[src/rtl/path_pkg.sv]
// Shared types and helpers for the frequency/amplitude path search controller.
// The saturating helpers work on 32-bit carriers; callers pass the real width.
package path_pkg;

    localparam int STATE_W = 3;

    typedef enum logic [STATE_W-1:0] {
        S_IDLE    = 3'd0,
        S_CLIMB   = 3'd1,
        S_DESCEND = 3'd2,
        S_HOLD    = 3'd3,
        S_FAULT   = 3'd4
    } state_t;

    function automatic logic [31:0] sat_add(input logic [31:0] a, input logic [31:0] b, input int w);
        logic [32:0] sum;
        logic [32:0] lim;
        sum = {1'b0, a} + {1'b0, b};
        lim = (33'd1 << w) - 33'd1;
        return (sum > lim) ? lim[31:0] : sum[31:0];
    endfunction

    function automatic logic [31:0] sat_sub(input logic [31:0] a, input logic [31:0] b);
        return (a > b) ? (a - b) : 32'd0;
    endfunction

endpackage

[src/rtl/path_search_ctrl_stress_filter.sv]
// Stress comparator; with STRESS_FILTER_EN defined, a 2-of-3 majority over the last three ticks.
// Combinational from stress_lvl to s; history shifts only on tick.
module stress_filter #(
    parameter int STRESS_W   = 4,
    parameter int STRESS_THR = 8
) (
    input  logic [STRESS_W-1:0] stress_lvl,
    output logic                s
`ifdef STRESS_FILTER_EN
    ,
    input  logic                clk,
    input  logic                reset,
    input  logic                tick
`endif
);

    logic raw;
    assign raw = (32'(stress_lvl) >= 32'(STRESS_THR));

`ifdef STRESS_FILTER_EN
    logic h1;
    logic h2;

    always_ff @(posedge clk) begin
        if (!reset) begin
            h1 <= 1'b0;
            h2 <= 1'b0;
        end else if (tick) begin
            h1 <= raw;
            h2 <= h1;
        end
    end

    assign s = (raw & h1) | (raw & h2) | (h1 & h2);
`else
    assign s = raw;
`endif

endmodule

[src/rtl/path_search_ctrl.sv]
// Walks freq/amp setpoints toward low stress, with sticky fault on persistent stress (STRESS_FILTER_EN adds majority filtering).
// Outputs registered, updated on the edge that samples tick=1; no backpressure.
module path_search_ctrl
    import path_pkg::*;
#(
    parameter int FREQ_W     = 8,
    parameter int AMP_W      = 8,
    parameter int STRESS_W   = 4,
    parameter int STRESS_THR = 8,
    parameter int STEP       = 4,
    parameter int FREQ_INIT  = 128,
    parameter int AMP_INIT   = 200,
    parameter int HOLD_CYC   = 4,
    parameter int ERR_LIMIT  = 16
) (
    input  logic                clk,
    input  logic                reset,
    input  logic                tick,
    input  logic [STRESS_W-1:0] stress_lvl,
    input  logic                flow,
    input  logic                clear_err,
    output logic [FREQ_W-1:0]   freq,
    output logic [AMP_W-1:0]    amp,
    output logic                fplus,
    output logic                fmin,
    output logic                amin,
    output logic                error,
    output logic [STATE_W-1:0]  state
);

    localparam int BAD_W  = $clog2(ERR_LIMIT + 1);
    localparam int HOLD_W = (HOLD_CYC < 1) ? 1 : $clog2(HOLD_CYC + 1);

    state_t            st;
    logic [BAD_W-1:0]  bad_cnt;
    logic [BAD_W-1:0]  bad_nxt;
    logic [HOLD_W-1:0] hold_cnt;
    logic              s;
    logic [FREQ_W-1:0] freq_up;
    logic [FREQ_W-1:0] freq_dn;
    logic [AMP_W-1:0]  amp_dn;

    stress_filter #(
        .STRESS_W  (STRESS_W),
        .STRESS_THR(STRESS_THR)
    ) u_filter (
        .stress_lvl(stress_lvl),
        .s         (s)
`ifdef STRESS_FILTER_EN
        ,
        .clk       (clk),
        .reset     (reset),
        .tick      (tick)
`endif
    );

    assign freq_up = FREQ_W'(sat_add(32'(freq), 32'(STEP), FREQ_W));
    assign freq_dn = FREQ_W'(sat_sub(32'(freq), 32'(STEP)));
    assign amp_dn  = AMP_W'(sat_sub(32'(amp), 32'(STEP)));
    assign state   = st;

    always_comb begin
        bad_nxt = '0;
        if (s) begin
            bad_nxt = (bad_cnt == BAD_W'(ERR_LIMIT)) ? bad_cnt : bad_cnt + BAD_W'(1);
        end
    end

    always_ff @(posedge clk) begin
        if (!reset) begin
            st       <= S_IDLE;
            freq     <= FREQ_W'(FREQ_INIT);
            amp      <= AMP_W'(AMP_INIT);
            fplus    <= 1'b0;
            fmin     <= 1'b0;
            amin     <= 1'b0;
            error    <= 1'b0;
            bad_cnt  <= '0;
            hold_cnt <= '0;
        end else begin
            fplus <= 1'b0;
            fmin  <= 1'b0;
            amin  <= 1'b0;
            if (tick) begin
                bad_cnt <= bad_nxt;
                // Persistent stress preempts both the normal move and any clear request.
                if (st != S_FAULT && bad_nxt == BAD_W'(ERR_LIMIT)) begin
                    st    <= S_FAULT;
                    error <= 1'b1;
                end else begin
                    case (st)
                        S_IDLE: st <= S_CLIMB;
                        S_CLIMB: begin
                            if (s) begin
                                if (flow) begin
                                    freq  <= freq_up;
                                    fplus <= (freq_up != freq);
                                end else begin
                                    st <= S_DESCEND;
                                end
                            end else begin
                                st       <= S_HOLD;
                                hold_cnt <= HOLD_W'(HOLD_CYC);
                            end
                        end
                        S_DESCEND: begin
                            if (s) begin
                                freq <= freq_dn;
                                amp  <= amp_dn;
                                fmin <= (freq_dn != freq);
                                amin <= (amp_dn != amp);
                            end else begin
                                st       <= S_HOLD;
                                hold_cnt <= HOLD_W'(HOLD_CYC);
                            end
                        end
                        S_HOLD: begin
                            if (!s) begin
                                if (hold_cnt <= HOLD_W'(1)) begin
                                    hold_cnt <= '0;
                                    st       <= S_CLIMB;
                                end else begin
                                    hold_cnt <= hold_cnt - HOLD_W'(1);
                                end
                            end else begin
                                st <= flow ? S_CLIMB : S_DESCEND;
                            end
                        end
                        S_FAULT: begin
                            if (clear_err && !s) begin
                                st    <= S_IDLE;
                                error <= 1'b0;
                                freq  <= FREQ_W'(FREQ_INIT);
                                amp   <= AMP_W'(AMP_INIT);
                            end else begin
                                amp  <= amp_dn;
                                amin <= (amp_dn != amp);
                            end
                        end
                        default: st <= S_IDLE;
                    endcase
                end
            end
        end
    end

endmodule

[config.mk]
export PLATFORM = asap7
export DESIGN_NAME = path_search_ctrl
export DESIGN_NICKNAME = d
export VERILOG_FILES = /design/src/rtl/path_pkg.sv /design/src/rtl/path_search_ctrl_stress_filter.sv /design/src/rtl/path_search_ctrl.sv
export SDC_FILE = /design/constraint.sdc
export NUM_CORES = 1
export LEC_CHECK = 0
export BUFFER_PORTS_ARGS = -buffer_cell BUFx2_ASAP7_75t_R
export CELL_PAD_IN_SITES_DETAIL_PLACEMENT = 1
export CELL_PAD_IN_SITES_GLOBAL_PLACEMENT = 1
export CORE_ASPECT_RATIO = 1.5
export CORE_MARGIN = 1
export CORE_UTILIZATION = 33
export CORNER = TC
export CTS_CLUSTER_SIZE = 28
export DETAILED_ROUTE_END_ITERATION = 10
export MAX_ROUTING_LAYER = M5
export PLACE_DENSITY_LB_ADDON = 0.1
export SLEW_MARGIN = 20
export SYNTH_ARGS = -nofsm -noshare
export SYNTH_HDL_FRONTEND = slang
export SYNTH_SLANG_ARGS = --single-unit
[constraint.sdc]
# times in ps, capacitances in fF
create_clock -name clk -period 570 [get_ports clk]
set_input_delay 28.5 -clock clk [delete_from_list [all_inputs] [get_ports clk]]
set_output_delay 28.5 -clock clk [all_outputs]
set_load 2 [all_outputs]
==> metrics, run 1 <==
Final Skew 3.161 ps; synthesized area per cell 0.1188 um^2; clock buffer depth 2; final core occ 0.3787; Hold Path Class in -> reg; WP data arrival between 300 and 400 ps; peak supply drop 0.001349 V; post-synthesis net count between 200 and 300; clock sink count 31; Crit path largest cell delay between 80 and 90 ps; Max Freq 2.981 GHz; Min Clock Period, post-route 335.5 ps; vias in the first global route ~2.2k; # rows 43; P_sw about 0.046 mW; DR vias 2193; die area 135.3 um^2; Die H 13.76 um; share of the synthesized area in the top cell type 0.2972; # DRC 0; initial DRC count 41; CP Cell Sequence NAND2x1, OR2x2, AND3x2, AO221x2, OR4x1, AND4x2; # setup viols final 0; Fin. Hold Viols 0; pre-CTS setup slack 228.4 ps; Primary FF master, synth DFFHQNx1; Lkg Pwr 30.74 nW; global-route wire length before repair 1044 um; crit-path max FO 13; P&R area growth vs syn 12.42%; pin count of the biggest net entering global routing 24; switching fraction of total power 0.2957; Detailed Place HPWL 477.2 um; Crit. End Element register; GRT Overall Usage 0.07885; worst slew pin tran 91.86 ps; Critical Path RT approximately 610 ps; unrepaired setup endpoints after global routing no; Tot Pwr 0.1566 mW; Clk Latency, worst-skew pair roughly 55 ps; period utilisation layout 0.5886; Slew Viols, Final 0; WP buf/inv 0; Placed Cells 354; clock-pin slew on the worst setup and hold paths 20 ps; post-CTS sizing 0; IO Count 32; Int Pwr 0.1103 mW; detail-routed via count per cell a little over 6; Worst slew margin 0.7130; TritonRoute pass-1 iters 3; register bit total from synthesis 31; Comb pwr share 0.211; max-cap check violation count 0; Synth area leader DFFHQNx1; Overflow after GRT 0; Setup CP Type reg -> reg; CP max stage cell DFFHQNx1; CP delay by family, top simple AND/OR/NAND/NOR gates; Synth cell types 38; Yosys warnings 1; slack of the critical path 234.5 ps; power share of the clock group 0.326; n_diodes 0; Syn Inst Count 256; TritonCTS clock tree done; TritonCTS Buffers 5; sequential share of power 0.463; DIE WIDTH slightly below 10 um; Sum Neg Setup Slack 0 ps; async set-reset flop share out of synthesis 0; Synth area leaders DFFHQNx1, OA21x2, INVx1; Clk Tree Root Cell BUFx4; pwr dens approximately 4600 nW/um^2; final wirelength 639 um; Layout Nets 284; post-synthesis sequential area ratio 0.2972; Final Wtd Congestion 0.5441; core area 90.28 um^2; status finished, final reports clean; Worst setup SP type register; I/O Buffers 28; final std cells w/o fill about 360; mapped cell area approximately 30 um^2; CTS H-Tree Depth 2; Detail Route Antenna Nets 0; proportion of layout cells with a drive suffix above 1 0.3732; hold buffer count at cts 0; Starting Density 0.3369; post-CTS setup repair buffer count 0; DR WL/cell 1.765 um
## kinds of logic (layout without fill, tap and decap cells)
kind of cell | count (synthesis) | after routing | share of synthesized area
DFF | 31 | 31 | 0.2972
and+or+nand+nor | 96 | 96 | 0.2963
buffers and inverters | 56 | 76 | 0.1136
AOI/OAI and AO/OA | 67 | 67 | 0.2608
xor gates and xnor gates | 6 | 6 | 0.03212
## sequential cells by signal, indices dropped and copies added, names as in the netlist
register / count
amin: 1
amp: 8
bad_cnt: 5
error: 1
fmin: 1
fplus: 1
freq: 8
hold_cnt: 3
state: 3
## cells in the mapped netlist, types with 3 or more instances
cell type  instances
AND2x2            14
AND3x1            11
AND4x1            11
AND5x1             4
AO21x1            13
AO32x1             3
AOI21x1            6
BUFx2              7
BUFx3              4
BUFx6f             3
DFFHQNx1          31
INVx1             38
NAND2x1           18
NOR2x1             9
OA211x2           10
OA21x2            18
OAI21x1            6
OR2x2              6
OR3x1             12
OR4x1              4
XNOR2x2            3
## power groups by stage
stage / Sequential (mW) / Clock, mW / Combinational [mW]
final: 0.0726 / 0.0510 / 0.0330
after global routing: 0.0729 / 0.0549 / 0.0351
after CTS: 0.0726 / 0.0531 / 0.0334
after detailed placement: 0.0753 / 0 / 0.0333
after global placement: 0.0752 / 0 / 0.0333
after floorplan: 0.0713 / 0 / 0.0347
## worst paths after layout
kind | from | to | slack (ps) | cells after the start
setup / recovery | state[0]$_SDFFE_PN0P_ | freq[6]$_SDFFE_PN0P_ | 235 | 6
hold / removal | stress_lvl[3] | fmin$_SDFF_PP0_ | 11 | 2
setup reg to reg | state[0]$_SDFFE_PN0P_ | freq[6]$_SDFFE_PN0P_ | 235 | 6
hold reg to reg | amp[7]$_SDFFE_PN1P_ | amp[7]$_SDFFE_PN1P_ | 56 | 1
## final cells by class
type,count,area (um^2)
Clock buffer,7,0.8311
Inverter,40,1.779
Fill cell,596,56.09
Clock inverter,1,0.07290
Multi-Input combinational cell,169,17.92
Timing Repair Buffer,28,2.041
Sequential cell,31,9.040
Tap cell,86,2.508
## metal layers
layer | GRT usage | wire (um) | vias to the layer above
M5 | 0.02298 | 18 | 0
M1 | - | - | 918
M6 | - | 0 | 0
M4 | 0.01490 | 22 | 24
M3 | 0.1275 | 329 | 67
M7 | - | 0 | -
M2 | 0.1280 | 269 | 1184
## worst reg2reg max path, stage delays in order (launching register included)
cell and delay [ps]:
DFFHQNx1 87, NAND2x1 41, OR2x2 32, AND3x2 38, AO221x2 64, OR4x1 29, AND4x2 33
## per-stage QoR
stage                     area [um^2]  hold slack, ps
after floorplan                 30.41           43.79
after global placement          33.29           55.34
after detailed placement        33.29           55.94
after CTS                       34.19           8.539
after global routing            34.19           8.900
final                           34.19           10.75
## cell usage in the layout, fill, tap and decap left out, types with 4 or more instances in the layout
master,netlist,routed
AO21x1,13,13
BUFx4,0,5
DFFHQNx1,31,31
NAND2x1,18,18
OA21x2,18,18
OR4x1,4,4
OAI21x1,6,6
AND4x1,11,11
INVx1,38,38
AND2x2,14,14
AND3x1,11,11
AOI21x1,6,6
AND5x1,4,4
OR2x2,6,6
BUFx2,7,28
OR3x1,12,12
NOR2x1,9,9
OA211x2,10,10
Power figures use the tool's default switching activity.
==> run 2, diff against run 1 <==
ABC_AREA = 1   (was unset)
clock period = 310 ps   (was 570 ps; I/O delays follow)
==> run 2 against run 1 <==
Compared with the run above: count of clock-buffer cells in the layout down 1; core utilization up 2.0 points; critical path depth up 2; sequential power up 82%; critical path type unchanged; highest routed layer unchanged.
==> metrics, run 2 <==
status finished, final reports clean; Clk Tree Root Cell BUFx4; fin area 42.89 um^2 (+25%); area share of fa/ha/maj cells after synthesis 0 (unchanged); commonest non-fill, non-tap cell in the layout INVx1; Crit. End Element register; Hold Crit Endpoint fmin$_SDFF_PP0_; clock-pin slew on the worst setup and hold paths 21 ps (about the same); clock buffer depth 2 (unchanged); Placed Cells 434 (+23%); Clk Latency, worst-skew pair 55 ps (about the same); final core occ 0.3987 (+0.01999); Lkg Pwr 39.59 nW (+29%); Tot Pwr 0.3144 mW (+100%); GRT Overall Usage 0.09058 (+0.01173); Final Wtd Congestion 0.5361 (-1.5%); CP Cell Sequence NOR2x1, OAI21x1, NOR2x1, INVx1, NAND3x1, OAI21x1, OR3x1, AOI21x1; synthesized area per cell 0.1222 um^2 (+2.9%); DR vias 2581 (+18%); Final Skew 3.056 ps (-0.1052 ps); multi-input logic area 23.44 um^2 (+31%); Fin. Hold Viols 0 (unchanged); Detail Route Antenna Nets 0 (unchanged); period utilisation layout 0.9547 (+0.3661); TritonCTS Buffers 5 (unchanged); initial DRC count 39 (-4.9%); Slew Viols, Final 0 (unchanged); Overflow after GRT 0 (unchanged); Die H 14.78 um (+7.4%); worst r2r src bad_cnt[1]$_SDFFE_PN0P_; WP data arrival 337 ps (-43 ps); Syn Inst Count 294 (+15%); fillers 717 (+20%); detail-routed via count per cell 5.826 (-3.8%); Post-synth top cells INVx1, DFFHQNx1, OAI21x1; P&R area growth vs syn 19.40%; main combinational cell family by area after synthesis simple AND/OR/NAND/NOR gates; final std cells w/o fill 443 (+22%); I/O Buffers 28 (unchanged); Max Freq 3.379 GHz (+13%); proportion of layout cells with a drive suffix above 1 0.3840 (+0.01077); Yosys warnings 1 (unchanged); Starting Density 0.3339 (-0.002970); TritonCTS clock tree done; placed inst area 42.06 um^2 (+26%); crit-path max FO 7 (-6); Min Clock Period, post-route 296.0 ps (-39.53 ps); DIE WIDTH 10.52 um (+6.9%); Synth area leaders DFFHQNx1, OAI21x1, AOI21x1; WP buf/inv 1 (+1); Crit path largest cell delay 75 ps (-12 ps); Reg2Reg Setup Slack 14 ps (-220 ps); most frequent cells in the layout INVx1, BUFx2, DFFHQNx1; Hold Path Class in -> reg; hold depth 2 (unchanged); # rows 47 (+9.3%); clock sink count 31 (unchanged); Top Registers amp x8, freq x8, bad_cnt x5; global-route wire length before repair 1338 um (+28%); unrepaired setup endpoints after global routing no; Critical Path RT 351 ps (-263 ps); Worst Setup SP bad_cnt[1]$_SDFFE_PN0P_; post-synthesis sequential area ratio 0.2516 (-0.04560); Primary FF master, synth DFFHQNx1; core area 107.6 um^2 (+19%); IO Count 32 (unchanged); final wirelength 802 um (+26%); Worst slew margin 0.7665 (+0.05353); Synth area leader DFFHQNx1; DR WL/cell 1.810 um (+2.6%); Worst Hold Launch stress_lvl[3]; max-cap check violation count 0 (unchanged); Synth cell types 33 (-13%); # DRC 0 (unchanged); register bit total from synthesis 31 (unchanged); post-synthesis simple-gate area fraction 0.3738 (+0.07752); Compound-Gate Fraction of Synth Area 0.2699 (+0.009100); CP delay by family, top simple AND/OR/NAND/NOR gates; async set-reset flop share out of synthesis 0 (unchanged); post-synthesis net count 303 (+14%); FF-to-FF End hold_cnt[2]$_SDFFE_PN0P_; # setup viols final 0 (unchanged); worst slew pin tran 74.73 ps (-17.13 ps); CP max stage cell DFFHQNx2; mapped cell area 35.93 um^2 (+18%); XOR/XNOR Fraction of Synth Area 0.008929 (-0.02319); share of the synthesized area in the top cell type 0.2516 (-0.04560); vias in the first global route 2711 (+22%); n_diodes 0 (unchanged); peak supply drop 0.001427 V (+5.7%); register area 9.069 um^2 (+0.32%); Detailed Place HPWL 659.9 um (+38%); worst r2r path cells 8 (+2); die area 155.5 um^2 (+15%); TritonRoute pass-1 iters 3 (unchanged); Sum Neg Setup Slack 0 ps (unchanged); CTS H-Tree Depth 2 (unchanged); most frequent cell after synthesis INVx1; pin count of the biggest net entering global routing 12 (-50%); Layout Nets 359 (+26%); pwr dens 7329 nW/um^2 (+60%); Worst setup SP type register; Setup CP Type reg -> reg
-- run 2: changes by cell type after synthesis, moves of 4 or more --
cell,before,now
INVx3,0,5
NOR2x2,0,8
OA21x2,18,14
NOR2x1,9,24
OAI21x1,6,26
AOI211x1,1,5
AOI21x1,6,23
NAND2x2,2,12
OA211x2,10,3
AND4x1,11,3
AO21x1,13,9
NAND3x1,1,15
OR2x2,6,0
-- run 2: cell families (layout without fill, tap and decap cells) --
family	count (synthesis)	in the layout
AOI/OAI and AO/OA	84	84
xor gates and xnor gates	2	2
buffers and inverters	58	113
DFF	31	31
and+or+nand+nor	119	119
-- run 2: per-layer routing --
metal / wire [um] / up-vias / track usage
M4: 28 / 15 / 0.01460
M1: - / 1080 / -
M6: 0 / 0 / -
M3: 472 / 62 / 0.1692
M2: 281 / 1424 / 0.1275
M7: 0 / - / -
M5: 18 / 0 / 0.02035
-- run 2: metrics by stage --
| stage | hold WS, ps | worst slack (ps) |
|---|---|---|
| after global placement | 46.31 | 8.127 |
| final | 3.101 | 14.04 |
| after global routing | 1.978 | 1.931 |
| after floorplan | 37.54 | -2.110 |
| after detailed placement | 46.41 | 8.029 |
| after CTS | 0.8068 | 8.883 |
-- run 2: worst max-delay path by stage --
stage	to	slack (ps)	depth (start not counted)
after floorplan	freq[4]$_SDFFE_PN0P_	-2	9
after global placement	freq[5]$_SDFFE_PN0P_	8	11
after detailed placement	freq[5]$_SDFFE_PN0P_	8	11
after global routing	hold_cnt[1]$_SDFFE_PN0P_	2	8
final	hold_cnt[2]$_SDFFE_PN0P_	14	8
after CTS	state[0]$_SDFFE_PN0P_	9	9
-- run 2: what timing repair did --
item,in CTS,in global routing
hold endpoints to repair,5,1
setup endpoints to repair,0,5
resized for setup,0,2
hold buffers,2,1
setup buffers,0,0
-- run 2: area by class of cell --
class,instances,share of cell area
Inverter,49,0.05540
Clock buffer,6,0.01360
Multi-Input combinational cell,205,0.5466
Sequential cell,31,0.2114
Tap cell,94,0.06390
Timing Repair Buffer,58,0.1091
-- run 2: power breakdown --
| part | internal [mW] | switching [mW] | leakage [nW] |
|---|---|---|---|
| logic | 0.0447 | 0.0639 | 32.0 |
| clock network | 0.0324 | 0.0415 | 0.665 |
| registers | 0.126 | 0.00608 | 6.93 |
-- run 2: worst register-to-register path, stage by stage (launching register included) --
cell and delay, ps:
DFFHQNx2 75, NOR2x1 30, OAI21x1 16, NOR2x1 27
INVx1 17, NAND3x1 29, OAI21x1 34, OR3x1 42
AOI21x1 13
==> run 3, diff against run 2 <==
CELL_PAD_IN_SITES_DETAIL_PLACEMENT = 2   (was 1)
CELL_PAD_IN_SITES_GLOBAL_PLACEMENT = 2   (was 1)
==> run 3 against run 2 <==
Compared with the run above: combinational power about the same; sequential power about the same; clock power up 16%; design area up 1.9%; via count up 1.1%; non-clock buffer count up 4; sequential share of layout area down 0.39 points; largest power group unchanged; highest routed layer unchanged.
==> metrics, run 3 (synthesis gave the netlist of run 2 again) <==
status finished, final reports clean; multi-input logic area 23.53 um^2 (+0.37%); Starting Density 0.3339 (unchanged); power share of the clock group 0.261 (+0.026); TritonCTS clock tree done; Fin. Hold Viols 0 (unchanged); Comb pwr share 0.339 (-0.007); fillers 735 (+2.5%); detail-routed via count per cell 5.800 (-0.45%); # DRC 0 (unchanged); worst slew pin tran 114.8 ps (+40.08 ps); register area 9.069 um^2 (unchanged); unrepaired setup endpoints after global routing yes; Final Hold Slack 1.227 ps (-1.873 ps); GRT Overall Usage 0.09209 (+0.001506); switching fraction of total power 0.3438 (-0.01091); TritonRoute pass-1 iters 3 (unchanged); # rows 47 (unchanged); Overflow after GRT 0 (unchanged); Final Wtd Congestion 0.5390 (+0.54%); Min Clock Period, post-route 301.8 ps (+5.819 ps); Die H 14.78 um (unchanged); hold depth 3 (+1); vias in the first global route 2717 (+0.22%); worst r2r src bad_cnt[1]$_SDFFE_PN0P_; Top Registers amp x8, freq x8, bad_cnt x5; period utilisation layout 0.9735 (+0.01877); TritonCTS Buffers 5 (unchanged); DIE WIDTH 10.52 um (unchanged); fin area 43.70 um^2 (+1.9%); DR WL/cell 1.864 um (+3.0%); clock buffer depth 2 (unchanged); global-route wire length before repair 1372 um (+2.5%); Clk Tree Root Cell BUFx4; n_diodes 0 (unchanged); most frequent cells in the layout INVx1, BUFx2, DFFHQNx1, BUFx3, OAI21x1; Lkg Pwr 41.09 nW (+3.8%); Slew Viols, Final 0 (unchanged); slack of the critical path 8.218 ps (-5.819 ps); Crit. End Element register; Reg2Reg Setup Slack 8 ps (-6 ps); Worst Hold Launch tick; Hold Crit Endpoint bad_cnt[0]$_SDFFE_PN0P_; clock-pin slew on the worst setup and hold paths 20 ps (about the same); DR vias 2610 (+1.1%); FF-to-FF End freq[3]$_SDFFE_PN0P_; IO Count 32 (unchanged); Final Skew 2.856 ps (-0.2004 ps); Worst slew margin 0.6412 (-0.1253); peak supply drop 0.001792 V (+26%); Int Pwr 0.2156 mW (+6.3%); # setup viols final 0 (unchanged); commonest non-fill, non-tap cell in the layout INVx1; pre-CTS setup slack -0.6682 ps (-8.697 ps); WP data arrival 345 ps (+7 ps); clock sink count 31 (unchanged); pin count of the biggest net entering global routing 19 (+7); final wirelength 839 um (+4.6%); Detailed Place HPWL 694.5 um (+5.2%); CTS H-Tree Depth 2 (unchanged); worst r2r path cells 11 (+3); P&R area growth vs syn 21.63%; Hold Path Class in -> reg; initial DRC count 39 (unchanged); core area 107.6 um^2 (unchanged); Detail Route Antenna Nets 0 (unchanged); Worst setup SP type register; Layout Nets 364 (+1.4%); Critical Path RT 353 ps (+2 ps); crit-path max FO 6 (-1); proportion of layout cells with a drive suffix above 1 0.3933 (+0.009304); Setup CP Type reg -> reg; Clk Latency, worst-skew pair 54 ps (about the same); Max Freq 3.314 GHz (-1.9%); die area 155.5 um^2 (unchanged); I/O Buffers 28 (unchanged); sequential share of power 0.400 (-0.019); placed inst area 42.47 um^2 (+0.97%); pwr dens 7519 nW/um^2 (+2.6%); P_sw 0.1130 mW (+1.3%); max-cap check violation count 0 (unchanged)
==> run 3: cell types whose count changed in the layout (fill, tap and decap cells not counted) <==
cell,before,now
BUFx2,32,31
BUFx3,26,29
BUFx4f,0,2
BUFx6f,1,3
NAND2x1,15,16
==> run 3: what timing repair did <==
action | in CTS | in global routing
resized for setup | 0 | 3
endpoints found under the setup margin | 3 | 8
cloned | 1 | 0
pin swaps | 1 | 2
setup buffers | 0 | 1
hold buffers | 2 | 0
endpoints found under the hold margin | 4 | 0
==> run 3: critical path, stage by stage, from the launching register on <==
cell,delay (ps)
DFFHQNx2,76
BUFx3,29
OAI21x1,20
NOR2x2,17
NOR2x2,14
NAND2x2,11
NOR2x2,16
AOI22x1,22
NAND2x2,31
BUFx3,27
OAI21x1,13
NOR2x2,12
==> run 3: layout make-up <==
cell class | instances | share of cell area
multi-input combinational | 206 | 0.5385
tap | 94 | 0.06273
clock buffer | 8 | 0.01869
sequential | 31 | 0.2075
timing repair buffer | 62 | 0.1181
inverter | 49 | 0.05439
==> run 3: power groups by stage <==
stage                     combinational [mW]  sequential (mW)  clock, mW
after detailed placement               0.111            0.136          0
after CTS                              0.112            0.131     0.0885
after global placement                 0.110            0.136          0
final                                  0.111            0.131     0.0857
after global routing                   0.118            0.132     0.0919
after floorplan                       0.0882            0.136          0
==> run 3: routing by layer <==
layer  vias to the layer above  routed length [um]  track usage
M4                          17                  25      0.01460
M6                           0                   0            -
M7                           -                   0            -
M2                        1457                 292       0.1259
M1                        1093                   -            -
M5                           0                  18      0.01709
M3                          43                 502       0.1780
==> run 3: worst max path at each step <==
stage,to,start,cells after the start,slack [ps]
global route,freq[1]$_SDFFE_PN0P_,bad_cnt[1]$_SDFFE_PN0P_,11,-4
detailed placement,freq[1]$_SDFFE_PN0P_,bad_cnt[0]$_SDFFE_PN0P_,10,-0.7
global placement,freq[1]$_SDFFE_PN0P_,bad_cnt[1]$_SDFFE_PN0P_,10,1
finish,freq[3]$_SDFFE_PN0P_,bad_cnt[1]$_SDFFE_PN0P_,11,8
floorplan,freq[4]$_SDFFE_PN0P_,state[1]$_SDFFE_PN0P_,9,-2
CTS,freq[3]$_SDFFE_PN0P_,bad_cnt[0]$_SDFFE_PN0P_,8,0.5
==> run 3: through the flow <==
| stage | std cells | power, mW | TNS (ps) | utilization |
|---|---|---|---|---|
| 2_1_floorplan | 294 | 0.2246 | -4.354 | - |
| 4_1_cts | 449 | 0.3320 | 0 | 0.4045 |
| 3_3_place_gp | 438 | 0.2458 | 0 | 0.3948 |
| 5_1_grt | 450 | 0.3413 | -15.08 | 0.4062 |
| 6_report | 450 | 0.3286 | 0 | 0.4062 |
| 3_5_place_dp | 438 | 0.2466 | -1.196 | 0.3948 |
